## src/rtl/grid_step_scheduler_pkg.sv

```systemverilog
// Shared types and constants for the grid step scheduler.
// Coefficient sets are packed so they can travel on ports as single vectors.
package grid_step_scheduler_pkg;

   localparam int unsigned c_numCoefficients = 13;
   localparam int unsigned c_datawidth       = 32;

   typedef logic [c_numCoefficients-1:0][c_datawidth-1:0] t_coefficients;

   // Index 0 holds the N set and index 1 holds the N-1 set.
   typedef t_coefficients [1:0] t_coefficientSets;

   typedef enum logic [1:0] {
      S_IDLE,
      S_START,
      S_WAIT,
      S_PUSH
   } t_schedState;

endpackage

```

## src/rtl/sample_fifo.sv

```systemverilog
// Synchronous first-word-fall-through FIFO; the head word is visible whenever the FIFO is not empty.
// A push into a full FIFO is accepted only when a pop happens in the same cycle.
module sample_fifo #(
   parameter int unsigned WIDTH = 32,
   parameter int unsigned DEPTH = 8
) (
   input  logic             clk,
   input  logic             reset_n,
   input  logic             push,
   input  logic [WIDTH-1:0] wr_data,
   input  logic             pop,
   output logic [WIDTH-1:0] rd_data,
   output logic             full,
   output logic             empty
);

   localparam int unsigned AW = $clog2(DEPTH);
   localparam logic [AW:0] PTR_ONE = 1;

   logic [WIDTH-1:0] mem [DEPTH];
   logic [AW:0]      wr_ptr;
   logic [AW:0]      rd_ptr;
   logic             do_push;
   logic             do_pop;

   assign empty   = (wr_ptr == rd_ptr);
   assign full    = (wr_ptr[AW] != rd_ptr[AW]) && (wr_ptr[AW-1:0] == rd_ptr[AW-1:0]);
   assign do_pop  = pop & ~empty;
   assign do_push = push & (~full | do_pop);

   always_ff @(posedge clk) begin
      if (!reset_n) begin
         wr_ptr <= '0;
         rd_ptr <= '0;
      end else begin
         if (do_push) wr_ptr <= wr_ptr + PTR_ONE;
         if (do_pop)  rd_ptr <= rd_ptr + PTR_ONE;
      end
   end

   always_ff @(posedge clk) begin
      if (do_push) mem[wr_ptr[AW-1:0]] <= wr_data;
   end

   // Stale storage is masked so the head reads zero while empty.
   assign rd_data = empty ? '0 : mem[rd_ptr[AW-1:0]];

endmodule

```

## src/rtl/grid_step_scheduler.sv

```systemverilog
// Steps the processing grid once per sample tick, owns the active/shadow coefficient sets
// and buffers grid outputs in a FIFO. Define GRID_STEP_STATS_EN to enable tick/step statistics.
module grid_step_scheduler
   import grid_step_scheduler_pkg::*;
#(
   parameter int unsigned G_NUM_COEFFS   = 13,
   parameter int unsigned G_DATA_WIDTH   = 32,
   parameter int unsigned G_FIFO_DEPTH   = 8,
   parameter int unsigned G_STEP_TIMEOUT = 4096
) (
   input  logic                    i_clk,
   input  logic                    i_reset,
   input  logic                    i_sampleTick,
   input  logic                    i_cfgValid,
   output logic                    o_cfgReady,
   input  logic                    i_cfgSel,
   input  logic [3:0]              i_cfgIndex,
   input  logic [G_DATA_WIDTH-1:0] i_cfgData,
   input  logic                    i_cfgCommit,
   output logic                    o_commitPending,
   output logic                    o_cfgError,
   output logic                    o_gridStart,
   input  logic                    i_gridReady,
   input  logic [G_DATA_WIDTH-1:0] i_gridOutput,
   output t_coefficients           o_coefficientsN,
   output t_coefficients           o_coefficientsNMinus1,
   output logic                    o_sampleValid,
   input  logic                    i_sampleReady,
   output logic [G_DATA_WIDTH-1:0] o_sample,
   output logic                    o_busy,
   output logic                    o_overrun,
   output logic                    o_fifoOverflow,
   output logic                    o_timeout,
   output logic [15:0]             o_droppedTicks,
   output logic [15:0]             o_maxStepCycles
);

   localparam int unsigned CW = $clog2(G_STEP_TIMEOUT + 1);

   t_schedState              state;
   t_schedState              state_next;
   t_coefficientSets         shadow;
   t_coefficientSets         active;
   logic                     commit_pending;
   logic                     cfg_error;
   logic                     cfg_accept;
   logic                     cfg_in_range;
   logic                     apply_commit;
   logic [CW-1:0]            step_count;
   logic [CW-1:0]            step_inc;
   logic [G_DATA_WIDTH-1:0]  sample_latched;
   logic                     grid_start;
   logic                     push;
   logic                     timeout_hit;
   logic                     tick_dropped;
   logic                     fifo_full;
   logic                     fifo_empty;
   logic                     fifo_pop;
   logic                     overrun;
   logic                     fifo_overflow;
   logic                     timeout;

   // Ready is qualified by reset so every output reads zero while reset is held.
   assign o_cfgReady   = i_reset & ~commit_pending;
   assign cfg_accept   = i_cfgValid & o_cfgReady;
   assign cfg_in_range = 32'(i_cfgIndex) < G_NUM_COEFFS;
   // A commit arriving in S_IDLE is applied at once, so a same-cycle tick sees the new set.
   assign apply_commit = (commit_pending | i_cfgCommit) & (state == S_IDLE);
   assign step_inc     = step_count + CW'(1);
   assign tick_dropped = i_sampleTick & (state != S_IDLE);
   assign fifo_pop     = i_sampleReady & ~fifo_empty;

   always_ff @(posedge i_clk) begin
      if (!i_reset) begin
         shadow         <= '0;
         active         <= '0;
         commit_pending <= 1'b0;
         cfg_error      <= 1'b0;
      end else begin
         cfg_error <= cfg_accept & ~cfg_in_range;
         if (cfg_accept && cfg_in_range) shadow[i_cfgSel][i_cfgIndex] <= i_cfgData;
         if (apply_commit) begin
            active         <= shadow;
            commit_pending <= 1'b0;
         end else if (i_cfgCommit) begin
            commit_pending <= 1'b1;
         end
      end
   end

   always_ff @(posedge i_clk) begin
      if (!i_reset) state <= S_IDLE;
      else          state <= state_next;
   end

   always_comb begin
      state_next  = state;
      grid_start  = 1'b0;
      push        = 1'b0;
      timeout_hit = 1'b0;
      case (state)
         S_IDLE: begin
            if (i_sampleTick) state_next = S_START;
         end
         S_START: begin
            grid_start = 1'b1;
            state_next = S_WAIT;
         end
         S_WAIT: begin
            if (i_gridReady) begin
               state_next = S_PUSH;
            end else if (step_inc == CW'(G_STEP_TIMEOUT)) begin
               timeout_hit = 1'b1;
               state_next  = S_IDLE;
            end
         end
         S_PUSH: begin
            push       = 1'b1;
            state_next = S_IDLE;
         end
         default: state_next = S_IDLE;
      endcase
   end

   always_ff @(posedge i_clk) begin
      if (!i_reset) begin
         step_count     <= '0;
         sample_latched <= '0;
         overrun        <= 1'b0;
         fifo_overflow  <= 1'b0;
         timeout        <= 1'b0;
      end else begin
         if (state == S_START)     step_count <= '0;
         else if (state == S_WAIT) step_count <= step_inc;
         if (state == S_WAIT && i_gridReady) sample_latched <= i_gridOutput;
         if (tick_dropped) overrun <= 1'b1;
         if (push && fifo_full && !fifo_pop) fifo_overflow <= 1'b1;
         if (timeout_hit) timeout <= 1'b1;
      end
   end

   sample_fifo #(
      .WIDTH (G_DATA_WIDTH),
      .DEPTH (G_FIFO_DEPTH)
   ) u_fifo (
      .clk     (i_clk),
      .reset_n (i_reset),
      .push    (push),
      .wr_data (sample_latched),
      .pop     (fifo_pop),
      .rd_data (o_sample),
      .full    (fifo_full),
      .empty   (fifo_empty)
   );

`ifdef GRID_STEP_STATS_EN
   logic [15:0] dropped_ticks;
   logic [15:0] max_step;
   logic        wait_exit;

   assign wait_exit = (state == S_WAIT) && (i_gridReady || timeout_hit);

   always_ff @(posedge i_clk) begin
      if (!i_reset) begin
         dropped_ticks <= '0;
         max_step      <= '0;
      end else begin
         if (tick_dropped && dropped_ticks != '1) dropped_ticks <= dropped_ticks + 16'd1;
         // step_inc counts the current S_WAIT cycle, so it is the full wait length on exit.
         if (wait_exit && 16'(step_inc) > max_step) max_step <= 16'(step_inc);
      end
   end

   assign o_droppedTicks  = dropped_ticks;
   assign o_maxStepCycles = max_step;
`else
   assign o_droppedTicks  = '0;
   assign o_maxStepCycles = '0;
`endif

   assign o_commitPending       = commit_pending;
   assign o_cfgError            = cfg_error;
   assign o_gridStart           = grid_start;
   assign o_coefficientsN       = active[0];
   assign o_coefficientsNMinus1 = active[1];
   assign o_sampleValid         = ~fifo_empty;
   assign o_busy                = (state != S_IDLE);
   assign o_overrun             = overrun;
   assign o_fifoOverflow        = fifo_overflow;
   assign o_timeout             = timeout;

endmodule

```

## config.mk

```make
export PLATFORM = asap7
export DESIGN_NAME = grid_step_scheduler
export DESIGN_NICKNAME = d
export VERILOG_FILES = /design/src/rtl/grid_step_scheduler_pkg.sv /design/src/rtl/sample_fifo.sv /design/src/rtl/grid_step_scheduler.sv
export SDC_FILE = /design/constraint.sdc
export NUM_CORES = 2
export LEC_CHECK = 0
export ABC_AREA = 1
export BUFFER_PORTS_ARGS = -buffer_cell BUFx4_ASAP7_75t_R
export CORE_UTILIZATION = 59
export CORNER = BC
export DETAILED_ROUTE_END_ITERATION = 8
export PLACE_DENSITY = 0.82
export SYNTH_ARGS = -nofsm -noshare
export SYNTH_HDL_FRONTEND = slang
export SYNTH_SLANG_ARGS = --single-unit
```

## constraint.sdc

```tcl
# times in ps, capacitances in fF
create_clock -name i_clk -period 265 [get_ports i_clk]
set_clock_uncertainty 20 [all_clocks]
set_input_delay 53 -clock i_clk [delete_from_list [all_inputs] [get_ports i_clk]]
set_output_delay 53 -clock i_clk [all_outputs]
set_load 2 [all_outputs]
```

==> summary.md <==
| Metric | Value |
|---|---|
| Status | `finished, violations left` |
| Failing checks | `negative setup slack` |
| Row Count | `~160` |
| Startpoint Class | `flip-flop` |
| First-pass detailed-route iteration total | `6` |
| Crit-path max cell delay | `53 ps` |
| VDD IR max | `between 0.01 and 0.015 V` |
| Hold Worst Slack | `around 8.3 ps` |
| WL final | `31.1 mm` |
| Max Fanout on Critical Path | `44` |
| Largest cells by area after synthesis | `DFFHQNx1, AOI21x1, OA211x2, OA21x2, NAND2x1` |
| Kind of critical path | `flip-flop to output pin` |
| Layout Nets | `9288` |
| Starting DRT DRC Count | `between 2000 and 2500` |
| Vias in the first global route | `~70000` |
| Hold Vio Cnt, Final | `0` |
| Final GP Congestion | `roughly 0.59` |
| Fin worst setup slack | `-83.9 ps` |
| Setup TNS | `-3036 ps` |
| Syn Area/Cell | `between 0.1 and 0.15 um2` |
| Seq/Total Area, Yosys | `between 40 and 50%` |
| Total global routing overflow | `0` |
| Largest net degree at the start of global routing | `139` |
| Slowest cell on crit path | `DFFHQNx2` |
| Top cell type's share of synthesized area | `around 50%` |
| Root Driver | `BUFx16f` |
| Non-filler instance count after layout | `9694` |
| CP most frequent cell | `AO21x1` |
| Post-synthesis sequential element count | `~2000` |
| Area added between synthesis and finish | `15.4%` |
| Critical path data required time | `192 ps` |
| Number of library cell types mapped by synthesis | `30` |
| Max Slew Vio Count | `0` |
| Clk Latency, worst-skew pair | `87 ps` |
| Initial core utilization | `59.5%` |
| Share of layout cells above drive strength 1 | `about 39%` |
| Ports | `~980` |
| Total CTS buffers | `96` |
| Die W | `approximately 46 um` |
| Final setup fails | `151` |
| Vias per cell | `about 8.5` |
| Clock sink total | `1983` |
| Maximum clock frequency | `~2900 MHz` |
| Tot Pwr | `between 30 and 40 mW` |
| Buf+Inv Stages, Crit Path | `3` |
| Pleak | `~920 nW` |
| DRC | `0` |
| Critical Path AT | `around 280 ps` |
| Netlist Area Pre-Place | `1160 um2` |
| Final instance area | `roughly 1300 um2` |
| Slew of the pin with the lowest slew margin | `242 ps` |
| Post-DP HPWL | `20.2 mm` |
| Global-route wire length before repair | `roughly 44 mm` |
| M4 wire length | `4.92 mm` |
| Routed wl M3 | `roughly 16 mm` |
| HP Start | `i_cfgData[24]` |
| WL/cell | `between 3 and 4 um` |
| Ys Warns | `1` |
| Pwr per Cell Area | `23000 nW/um2` |
| Clock Pin Slew Worst Setup and Hold Paths | `approximately 17 ps` |
| H-Tree Depth | `3` |
| CP Cell Sequence | `INVx4 -> BUFx12f -> AO21x1 -> AO21x1 -> AO21x1 -> AOI21x1 -> BUFx4` |
| Critical path's top delay family | `compound AO/OA/AOI/OAI gates` |
| Dpl cells | `9219` |
| Total die area | `around 2100 um2` |
| RSZ-0062 raised after global routing | `true` |
| Die height | `around 46 um` |
| GRT Util Overall | `about 17%` |
| Worst flop-to-flop path startpoint | `o_commitPending` |
| Largest area contributor in the netlist | `DFFHQNx1` |
| Max_cap viols | `0` |
| Area post-placement | `1250 um2` |
| Period minus WS final | `about 350 ps` |
| Clk buf depth | `3` |
| Diode count | `0` |
| Mapped Cells | `between 8000 and 9000` |
| Period utilization | `132%` |
| Vias after detailed routing | `82368` |
| Placeable Area | `about 2000 um2` |
| Critical Path Sink Type | `output pin` |
| Fill cells | `8443` |
| Slew HR | `roughly a quarter` |
| Hold WC Path Type | `input port to flip-flop` |
| CTS tree | `done` |
| Port-buffer cells | `approximately 950` |
| DRT M2 WL | `around 9.3 mm` |
| DRT antenna net count | `0` |
## final timing paths
check	to	slack, ps	depth (start not counted)
hold reg to reg	u_fifo.mem[0][19]	23	2
setup / recovery	o_sample[23]	-84	7
setup reg to reg	o_coefficientsN[279]	-12	7
hold / removal	shadow[216]	8	3
## what timing repair did
item / CTS / global route
hold buffers: 247 / 0
hold endpoints to repair: 715 / 0
gates resized for setup: 41 / 141
cloned: 4 / 20
endpoints found under the setup margin: 315 / 426
pin swaps: 9 / 50
setup buffers: 10 / 24
## worst min-delay path: stages
cell	delay (ps)
BUFx2	10
BUFx4	27
OA21x2	26
## per-stage QoR
| stage | setup WS (ps) | util [%] |
|---|---|---|
| floorplan | 14.9 | - |
| global route | -93.9 | 68.6 |
| detailed placement | -18.4 | 64.2 |
| finish | -83.9 | 68.6 |
| global placement | -16.6 | 64.2 |
| CTS | -88.3 | 68.1 |
## synth_stat cells, drive strengths merged
| master | number |
|---|---|
| BUF | 812 |
| AO21 | 518 |
| OA211 | 867 |
| XOR2 | 5 |
| OAI21 | 262 |
| NOR2 | 28 |
| AND3 | 27 |
| TIELO | 1 |
| AND4 | 1 |
| DFFHQN | 1983 |
| NAND3 | 67 |
| OA21 | 838 |
| AOI211 | 1 |
| OR3 | 1 |
| NAND2 | 982 |
| NOR3 | 2 |
| AOI21 | 872 |
| OR2 | 2 |
| XNOR2 | 3 |
| INV | 970 |
| AND2 | 20 |
## where the power goes
group          internal, mW  switching [mW]  total (mW)  leakage, nW
registers              13.0           0.412        13.4          318
clock network          5.97            4.03        10.0         55.3
logic                  3.49            3.86        7.35          544
total                  22.5            8.31        30.8          918
## cells by family (layout without fill, tap and decap cells)
logic type	Yosys count	count (layout)	synth area share (%)
buffers and inverters	1782	2775	9.33
flip-flops	1983	1983	50.0
AND/OR/NAND/NOR	1130	1130	9.12
XOR/XNOR	8	8	0.111
AO/OA/AOI/OAI	3358	3358	31.5
other	1	32	0.00378
## cell type report
class                   instances  area, um2  share of cell area (%)
inverters                     970       42.6                    3.19
clock buffers                 151       52.7                    3.94
multi-input cells            4496        473                    35.4
tie cells                      32       1.40                   0.105
repair buffers               1633        174                    13.0
clock inverters                21       2.57                   0.192
flip-flops and latches       1983        578                    43.3
well taps                     408       11.9                   0.891
## registers in the layout, summed over array words and instances (netlist names), named ones only
signal                 flops
o_cfgError                 1
o_coefficientsN          416
o_coefficientsNMinus1    416
o_commitPending            1
o_fifoOverflow             1
o_overrun                  1
o_timeout                  1
sample_latched            32
shadow                   832
state                      2
step_count                13
u_fifo.mem               256
u_fifo.rd_ptr              4
u_fifo.wr_ptr              4
## layout by cell type, fill, tap and decap left out, types with 10 or more instances in the layout
cell / netlist / layout
DFFHQNx1: 1983 / 1982
INVx1: 969 / 963
NAND2x1: 955 / 939
BUFx4: 11 / 919
AOI21x1: 872 / 872
OA211x2: 867 / 867
OA21x2: 838 / 838
AO21x1: 518 / 518
OAI21x1: 262 / 262
BUFx2: 631 / 261
BUFx6f: 29 / 203
BUFx3: 88 / 183
BUFx24: 0 / 106
NAND3x1: 67 / 66
BUFx4f: 46 / 52
NAND2x2: 27 / 43
TIELOx1: 1 / 32
BUFx12f: 2 / 29
AND3x1: 27 / 25
NOR2x1: 27 / 23
AND2x2: 20 / 18
INVx3: 0 / 16
BUFx12: 0 / 15
BUFx16f: 0 / 10
## routing by layer
| metal | track usage [%] | share of wire, % | vias to the layer above |
|---|---|---|---|
| M7 | 0 | 0 | - |
| M1 | - | - | 29267 |
| M2 | 36.3 | 30 | 45120 |
| M6 | 0 | 0.055 | 0 |
| M3 | 35.4 | 51 | 6932 |
| M4 | 5.44 | 16 | 1025 |
| M5 | 3.38 | 3.5 | 24 |
No activity file was read; power rests on OpenSTA's default activity.
